$ cat src/rtl/hazard_scoreboard_if.sv
// EX-stage <-> hazard scoreboard signal bundle.
interface hazard_scoreboard_if #(
  parameter int unsigned REG_ADDR_W      = 5,
  parameter int unsigned LAT_W           = 3,
  parameter int unsigned MAX_OUTSTANDING = 4
);
  localparam int unsigned CNT_W = $clog2(MAX_OUTSTANDING) + 1;

  logic                  ex_valid;
  logic [REG_ADDR_W-1:0] ex_rs1;
  logic [REG_ADDR_W-1:0] ex_rs2;
  logic                  ex_rs1_used;
  logic                  ex_rs2_used;
  logic                  ex_we;
  logic [REG_ADDR_W-1:0] ex_rd;
  logic                  ex_var;
  logic [LAT_W-1:0]      ex_lat;
  logic                  complete_valid;
  logic                  bubble;
  logic                  issue;
  logic [CNT_W-1:0]      outstanding;
  logic                  err_underflow;

  // EX pipeline side: presents the instruction and completions.
  modport master (
    output ex_valid, ex_rs1, ex_rs2, ex_rs1_used, ex_rs2_used,
           ex_we, ex_rd, ex_var, ex_lat, complete_valid,
    input  bubble, issue, outstanding, err_underflow
  );

  // Scoreboard side.
  modport slave (
    input  ex_valid, ex_rs1, ex_rs2, ex_rs1_used, ex_rs2_used,
           ex_we, ex_rd, ex_var, ex_lat, complete_valid,
    output bubble, issue, outstanding, err_underflow
  );
endinterface

$ cat src/rtl/hazard_scoreboard.sv
// Register-hazard scoreboard: per-register countdown timers for fixed-latency
// producers plus an in-order queue of destinations for variable-latency ones.
module hazard_scoreboard #(
  parameter int unsigned REG_ADDR_W      = 5,
  parameter int unsigned LAT_W           = 3,
  parameter int unsigned MAX_OUTSTANDING = 4,
  parameter bit          COMPLETE_BYPASS = 1'b1
) (
  input logic                clk,
  input logic                rst,
  hazard_scoreboard_if.slave sb
);
  localparam int unsigned NUM_REGS = 1 << REG_ADDR_W;
  localparam int unsigned PTR_W    = $clog2(MAX_OUTSTANDING);
  localparam int unsigned CNT_W    = PTR_W + 1;

  logic [LAT_W-1:0]      timer_q [NUM_REGS];
  logic [NUM_REGS-1:0]   pend_q;
  logic [REG_ADDR_W-1:0] queue_q [MAX_OUTSTANDING];
  logic [PTR_W-1:0]      head_q;
  logic [PTR_W-1:0]      tail_q;
  logic [CNT_W-1:0]      count_q;
  logic                  err_q;

  logic [REG_ADDR_W-1:0] head_rd;
  logic [NUM_REGS-1:0]   busy_vec;
  logic                  raw;
  logic                  waw;
  logic                  full;
  logic                  bubble;
  logic                  issue;
  logic                  wr_ok;
  logic                  push;
  logic                  fix_set;
  logic                  pop;
  logic                  underflow;
  logic [LAT_W-1:0]      fix_lat;

  assign head_rd = queue_q[head_q];

  // Per-register busy flags; register 0 is never busy.
  always_comb begin
    busy_vec = '0;
    for (int unsigned r = 1; r < NUM_REGS; r++) begin
      busy_vec[r] = (timer_q[r] != '0) ||
                    (pend_q[r] && !(COMPLETE_BYPASS && sb.complete_valid &&
                                    head_rd == REG_ADDR_W'(r)));
    end
  end

  // Hazard detection and issue decode for the instruction in EX.
  always_comb begin
    raw       = (sb.ex_rs1_used && busy_vec[sb.ex_rs1]) ||
                (sb.ex_rs2_used && busy_vec[sb.ex_rs2]);
    waw       = sb.ex_we && busy_vec[sb.ex_rd];
    full      = sb.ex_we && sb.ex_var && (sb.ex_rd != '0) &&
                (count_q == CNT_W'(MAX_OUTSTANDING));
    bubble    = sb.ex_valid && (raw || waw || full);
    issue     = sb.ex_valid && !bubble;
    wr_ok     = issue && sb.ex_we && (sb.ex_rd != '0);
    push      = wr_ok && sb.ex_var;
    fix_set   = wr_ok && !sb.ex_var;
    pop       = sb.complete_valid && (count_q != '0);
    underflow = sb.complete_valid && (count_q == '0);
    fix_lat   = (sb.ex_lat == '0) ? '0 : sb.ex_lat - LAT_W'(1);
  end

  assign sb.bubble        = bubble;
  assign sb.issue         = issue;
  assign sb.outstanding   = count_q;
  assign sb.err_underflow = err_q;

  // Timer countdown, queue push/pop and sticky underflow flag.
  always_ff @(posedge clk) begin
    if (rst) begin
      for (int unsigned r = 0; r < NUM_REGS; r++) timer_q[r] <= '0;
      for (int unsigned i = 0; i < MAX_OUTSTANDING; i++) queue_q[i] <= '0;
      pend_q  <= '0;
      head_q  <= '0;
      tail_q  <= '0;
      count_q <= '0;
      err_q   <= 1'b0;
    end else begin
      for (int unsigned r = 1; r < NUM_REGS; r++) begin
        if (timer_q[r] != '0) timer_q[r] <= timer_q[r] - LAT_W'(1);
      end
      if (fix_set) timer_q[sb.ex_rd] <= fix_lat;
      // Clear before set: under bypass a new producer may reuse the retiring rd.
      if (pop) begin
        pend_q[head_rd] <= 1'b0;
        head_q          <= head_q + PTR_W'(1);
      end
      if (push) begin
        queue_q[tail_q]   <= sb.ex_rd;
        pend_q[sb.ex_rd]  <= 1'b1;
        tail_q            <= tail_q + PTR_W'(1);
      end
      if (underflow) err_q <= 1'b1;
      if (push && !pop)      count_q <= count_q + CNT_W'(1);
      else if (pop && !push) count_q <= count_q - CNT_W'(1);
    end
  end
endmodule

$ cat src/flat_wrapper.sv
// flat-port wrapper written by rule: the top's interface ports become plain ports
module hazard_scoreboard_flat 
#(
  parameter int unsigned REG_ADDR_W      = 5,
  parameter int unsigned LAT_W           = 3,
  parameter int unsigned MAX_OUTSTANDING = 4,
  parameter bit          COMPLETE_BYPASS = 1'b1
)
  (clk, rst, sb_ex_valid, sb_ex_rs1, sb_ex_rs2, sb_ex_rs1_used, sb_ex_rs2_used, sb_ex_we, sb_ex_rd, sb_ex_var, sb_ex_lat, sb_complete_valid, sb_bubble, sb_issue, sb_outstanding, sb_err_underflow);
  hazard_scoreboard_if #(.REG_ADDR_W(REG_ADDR_W), .LAT_W(LAT_W), .MAX_OUTSTANDING(MAX_OUTSTANDING)) sb_i ();
  input logic clk;
  input logic rst;
  input wire logic [$bits(sb_i.ex_valid)-1:0] sb_ex_valid;
  input wire logic [$bits(sb_i.ex_rs1)-1:0] sb_ex_rs1;
  input wire logic [$bits(sb_i.ex_rs2)-1:0] sb_ex_rs2;
  input wire logic [$bits(sb_i.ex_rs1_used)-1:0] sb_ex_rs1_used;
  input wire logic [$bits(sb_i.ex_rs2_used)-1:0] sb_ex_rs2_used;
  input wire logic [$bits(sb_i.ex_we)-1:0] sb_ex_we;
  input wire logic [$bits(sb_i.ex_rd)-1:0] sb_ex_rd;
  input wire logic [$bits(sb_i.ex_var)-1:0] sb_ex_var;
  input wire logic [$bits(sb_i.ex_lat)-1:0] sb_ex_lat;
  input wire logic [$bits(sb_i.complete_valid)-1:0] sb_complete_valid;
  output wire logic [$bits(sb_i.bubble)-1:0] sb_bubble;
  output wire logic [$bits(sb_i.issue)-1:0] sb_issue;
  output wire logic [$bits(sb_i.outstanding)-1:0] sb_outstanding;
  output wire logic [$bits(sb_i.err_underflow)-1:0] sb_err_underflow;
  assign sb_i.ex_valid = sb_ex_valid;
  assign sb_i.ex_rs1 = sb_ex_rs1;
  assign sb_i.ex_rs2 = sb_ex_rs2;
  assign sb_i.ex_rs1_used = sb_ex_rs1_used;
  assign sb_i.ex_rs2_used = sb_ex_rs2_used;
  assign sb_i.ex_we = sb_ex_we;
  assign sb_i.ex_rd = sb_ex_rd;
  assign sb_i.ex_var = sb_ex_var;
  assign sb_i.ex_lat = sb_ex_lat;
  assign sb_i.complete_valid = sb_complete_valid;
  assign sb_bubble = sb_i.bubble;
  assign sb_issue = sb_i.issue;
  assign sb_outstanding = sb_i.outstanding;
  assign sb_err_underflow = sb_i.err_underflow;
  hazard_scoreboard #(.REG_ADDR_W(REG_ADDR_W), .LAT_W(LAT_W), .MAX_OUTSTANDING(MAX_OUTSTANDING), .COMPLETE_BYPASS(COMPLETE_BYPASS)) u_core (.clk(clk), .rst(rst), .sb(sb_i));
endmodule
$ cat config.mk
export PLATFORM = ihp-sg13g2
export DESIGN_NAME = hazard_scoreboard_flat
export DESIGN_NICKNAME = d
export VERILOG_FILES = /design/src/rtl/hazard_scoreboard_if.sv /design/src/rtl/hazard_scoreboard.sv /design/src/flat_wrapper.sv
export SDC_FILE = /design/constraint.sdc
export NUM_CORES = 1
export LEC_CHECK = 0
export BUFFER_PORTS_ARGS = -buffer_cell sg13g2_buf_2
export CORE_MARGIN = 35
export CORE_UTILIZATION = 45
export DETAILED_ROUTE_END_ITERATION = 10
export PLACE_DENSITY = 0.66
export RECOVER_POWER = 50
export SLEW_MARGIN = 20
export SYNTH_ARGS = -nofsm -noshare
export SYNTH_HDL_FRONTEND = slang
export SYNTH_SLANG_ARGS = --single-unit
$ cat constraint.sdc
create_clock -name clk -period 3.53 [get_ports clk]
set_input_delay 0.353 -clock clk [delete_from_list [all_inputs] [get_ports clk]]
set_output_delay 0.353 -clock clk [all_outputs]
set_load 0.05 [all_outputs]
; ---- Word level (Yosys, flattened, before mapping)
; Memories as Yosys holds them, arrays and structs flattened. A register that Yosys moved wholly into a read port is not among the register bits.
; Cells that the tools add are included.
[totals]
register_bits = 40
ram_bits = 116
input_bits = 26
output_inout_bits = 6
wordCells = 458
n_memories = 2
[memory_table]
columns = name, words, word_bits, rd, rd_clocked_by_memory_dff, wr, line
row1 = u_core.timer_q, 32, 3, 31, 0, 32, hazard_scoreboard.sv:17  ; logic [LAT_W-1:0] timer_q [NUM_REGS];
row2 = u_core.queue_q, 4, 5, 1, 1, 4, hazard_scoreboard.sv:19  ; logic [REG_ADDR_W-1:0] queue_q [MAX_OUTSTANDING];
[classes]
add_sub_neg = 36
magnitude_cmp = 6
n_eq_ne = 32
muxes = 156
n_bitwise = 34
reduce_logical = 187
[ops]
columns = operator, count
row1 = 1-bit 2-to-1 mux, 108
row2 = 3-bit 2-to-1 mux, 35
row3 = 3-bit by 1-bit subtractor with 3-bit output (second input constant), 33
row4 = 32-bit 2-to-1 mux, 3
row5 = 3-bit nonzero test, 32
row6 = 5-bit equality test (second input constant), 16
row7 = 1-bit logical AND, 80
row8 = 5-bit by 4-bit equality test with 1-bit output (second input constant), 8
row9 = 1-bit logical NOT, 35
row10 = 1-bit logical OR, 34
row11 = 32-bit AND, 1
row12 = 32-bit NOT, 1
row13 = 32-bit OR, 1
row14 = 1-bit OR, 31
row15 = 5-bit by 6-bit less-than comparator with 1-bit output (second input constant), 4
row16 = 5-bit by 3-bit equality test with 1-bit output (second input constant), 4
row17 = 1-bit binary-select mux with 5-bit select, 3
row18 = 1-bit demux with 5-bit select, 2
row19 = 5-bit by 2-bit equality test with 1-bit output (second input constant), 2
row20 = 5-bit by 1-bit >= comparator with 1-bit output (second input constant), 2
row21 = 5-bit 2-to-1 mux, 2
row22 = 3-bit logical NOT, 2
row23 = 2-bit 2-to-1 mux, 3
row24 = 5-bit by 1-bit equality test with 1-bit output (second input constant), 1
row25 = 7 further kinds, 8

; ---- Longest topological paths before layout
[depth]
word_depth = 22
depth_mapped = 17

; ---- Worst setup path before layout
; No wires, ideal clock.
[synth_timing]
path_type = reg-to-output
from = register with a tool-made name
to = output sb_issue
arrival_time_ns = 1.964
slack_ns = 1.213
path_stages_with_launch = 14
cell_sequence = dfrbpq_1 > buf_16 > buf_16 > mux4_1 > nand3b_1 > buf_4 > nor4_2 > nor3_1 > a221oi_1 > nand4_1 > nor4_2 > a21oi_2 > nor3_2 > and2_1
[synth_rtl]
columns = element, line
row1 = end: declaration, flat_wrapper.sv:24  ; output wire logic [$bits(sb_i.issue)-1:0] sb_issue;

==> impl_metrics.csv <==
group,metric,value,unit
outcome,status,"complete, but fails checks",
outcome,violations,"max-fanout violations",
sta,post-route-period-util,93.9,%
sta,drv_fanout,1,
pwr,p_sw_share,17.4,%
die,dieArea,73400,um2
die,well_tap_count,0,
synthesis,syn_area,18200,um2
critical_path,cp_common_cell,"a21oi_1",
critical_path,cp_slowest_stage_delay,0.26,ns
cells_and_area,fin_cells,1452,
critical_path,critPathSlowestCell,"dfrbpq_1",
sta,tns,0,ns
sta,skew,0.00899,ns
drt,top_layer,"Metal5",
drt,first_pass_iters,5,
sta,rsz0062_at_grt,"no",
pwr,power.switching,806,uW
drt,remaining_drc_errors,0,
cts,cts_tree,"done",
drt,wl_metal3,19.0,mm
cells_and_area,post-route-util,52.4,%
job,maxCapViolCount,0,
cells_and_area,antennaDiodeCount,0,
synthesis,ys.flop_type,"dfrbpq_1",
placement,place_inst,1392,
drt,wl_metal2,20.7,mm
synthesis,synth_seq_cells,154,
pwr,power_density,224,nW/um2
critical_path,critPathBufInv,4,
grt,overflow,0,
die,core_area,39400,um2
placement,hpwl,33.4,mm
cts,clk_latency,0.38,ns
sta,final-setup-viol-count,0,
placement,io_buffer_count,31,
cts,cts_made_buffers,49,
grt,grt_pass1_wl,65.3,mm
critical_path,path_max_fanout,7,
drt,dr_total_vias,9532,
cells_and_area,nets,1474,
cts,htree_num_levels,5,
critical_path,critical_path_class,"reg -> out",
pwr,clkPwrFrac,42.5,%
sta,drv_slew,0,
drt,wl,43.0,mm
grt,grtUsageTotal,7.69,%
sta,fin_crit,3.32,ns
drt,wl_metal4,3.07,mm
min_path,hold_class,"in -> reg",
drt,ant_nets,0,
die,fp.dieH,271,um
placement,gp_congestion,0.524,
cts,cts_buffer_depth,3,
critical_path,worstSetupStartpointType,"flop",
cts,cts.sinks,154,
cells_and_area,area_growth,13.8,%
cells_and_area,drive_above_1_share,7.51,%
critical_path,worstPathCellList,"buf_2 > buf_1 > mux2_1 > nand4_1 > a21oi_1 > a21oi_1 > a221oi_1 > nand4_1 > nor4_2 > a21oi_1 > nor3_2 > buf_8 > and2_1 > buf_2",
synthesis,yosysSeqAreaShare,41.6,%
sta,relSlewSlack,75.9,%
drt,wire_per_inst,29.6,um
die,num_rows,52,
cells_and_area,design_area,20700,um2
cts,path_clk_slew,0.02,ns
die,pin_count,32,
cells_and_area,nFillCells,2283,
die,start_util,46.0,%
placement,place_area,19100,um2
grt,antenna_found_initial,0,
critical_path,cp_top_family,"simple AND/OR/NAND/NOR gates",
synthesis,synth.avg_cell_area,14.9,um2
synthesis,yosysWarnings,1,
critical_path,cp.arrival,2.96,ns
drt,initialDrtViolationCount,606,
pwr,p_int,3.83,mW
grt,grt_max_degree,17,
grt,grt_pass1_vias,9272,
sta,tightest_slew,0.605,ns
drt,via_per_inst,6.56,
pwr,vdd_drop_max,4600,uV
synthesis,syn_inst,1222,
sta,finalHoldViolCount,0,
pwr,leakage,1270,nW
critical_path,critical_path_required,3.18,ns
sta,fmax,302,MHz
pwr,power_frac_seq,51.6,%
pwr,p_comb_share,5.9,%
sta,holdWs,0.138,ns
die,dieWidth,271,um
synthesis,yosys.cell_types.count,40,
critical_path,setup.worst_path.end_class,"output port",
cts,cts_root_buf,"buf_8",
[cells by family (layout without fill, tap and decap cells)]
family	Yosys count	after routing	share of synthesized area, %
compound gates	320	320	16.9
xor+xnor	10	10	0.800
buf+inv	143	220	7.45
flops	154	154	41.6
mux	43	43	5.95
other cells	1	154	0.0400
simple gates	551	551	27.3
[worst paths after layout]
| path | from | slack, ns | end | cells after the start |
|---|---|---|---|---|
| max reg2reg | flop | 0.30 | u_core.timer_q[2][1] | 15 |
| min reg2reg | u_core.sb.err_underflow | 0.29 | u_core.sb.err_underflow | 2 |
| max | flop | 0.21 | sb_issue | 14 |
| min | rst | 0.14 | u_core.timer_q[30][2] | 2 |
[stage by stage]
| step | total power [mW] | setup slack (ns) |
|---|---|---|
| final | 4.63 | 0.214 |
| after global routing | 4.76 | 0.00366 |
| after CTS | 4.64 | 0.00277 |
| after detailed placement | 2.67 | 0.323 |
| after global placement | 2.67 | 0.382 |
| after floorplan | 2.61 | 1.21 |
[flip-flops by register name (all words and copies together) (netlist names), named ones only]
signal / flops
u_core.sb.outstanding: 3
u_core.sb.err_underflow: 1
u_core.pend_q: 31
u_core.queue_q: 20
u_core.head_q: 2
u_core.timer_q: 93
u_core.tail_q: 2
[cells in the mapped netlist (15+ instances only)]
cell type / count / area share [%]
a22oi_1: 20 / 1.2
buf_4: 15 / 1.2
nor3_1: 42 / 2.1
or3_1: 16 / 1.1
nand2b_1: 42 / 2.1
mux2_1: 28 / 2.8
and2_1: 28 / 1.4
nor2b_1: 47 / 2.3
nor2_1: 128 / 5.1
a21oi_1: 104 / 5.2
nor4_1: 21 / 1.3
dfrbpq_1: 154 / 42
o21ai_1: 168 / 8.4
nand4_1: 23 / 1.4
inv_1: 50 / 1.5
nand3b_1: 15 / 1.0
buf_2: 18 / 0.90
mux4_1: 15 / 3.1
buf_1: 46 / 1.8
or2_1: 34 / 1.7
nand2_1: 92 / 3.7
nand3_1: 32 / 1.6
[power by group through the flow]
stage	clock, mW	sequential (mW)	combinational, mW
3_5_place_dp	0	2.41	0.262
6_report	1.97	2.39	0.273
3_3_place_gp	0	2.41	0.260
4_1_cts	1.98	2.39	0.263
5_1_grt	2.07	2.39	0.295
2_1_floorplan	0	2.41	0.203
[metal layers]
metal,vias to the layer above,global-route usage (%)
Metal1,4692,-
Metal2,4379,18.5
Metal3,431,12.3
Metal4,30,0.522
Metal5,-,0.0609
[cells in the final DEF (no fill, tap or decap), types with 47 or more instances in the layout]
master,synthesis,routed
nand2_1,92,93
a21oi_1,104,105
nor2_1,128,128
o21ai_1,168,168
nor2b_1,47,47
buf_1,46,78
inv_1,50,56
tiehi,1,154
dfrbpq_1,154,153
[final cells by class]
cell class	count	area, um2	area share [%]
Sequential cell	154	7550	36.5
Multi-Input combinational cell	924	9250	44.8
Clock inverter	6	32.7	0.158
Tie cell	154	1120	5.41
Inverter	50	272	1.32
Timing Repair Buffer	115	942	4.56
Clock buffer	49	1500	7.28
[worst register-to-register path, delay by kind of cell (launching register included)]
family,cells,stage delay (ns)
AO/OA/AOI/OAI,5,0.67
buffers and inverters,4,0.75
flip-flops,1,0.26
multiplexers,1,0.14
AND/OR/NAND/NOR,5,1.27
[timing repair]
action | 4_1_cts | 5_1_grt
setup buffers | 0 | 5
endpoints found under the setup margin | 0 | 4
endpoints found under the hold margin | 0 | 0
resized for setup | 0 | 5
hold buffers | 0 | 0
No activity file was read; power rests on OpenSTA's default activity.
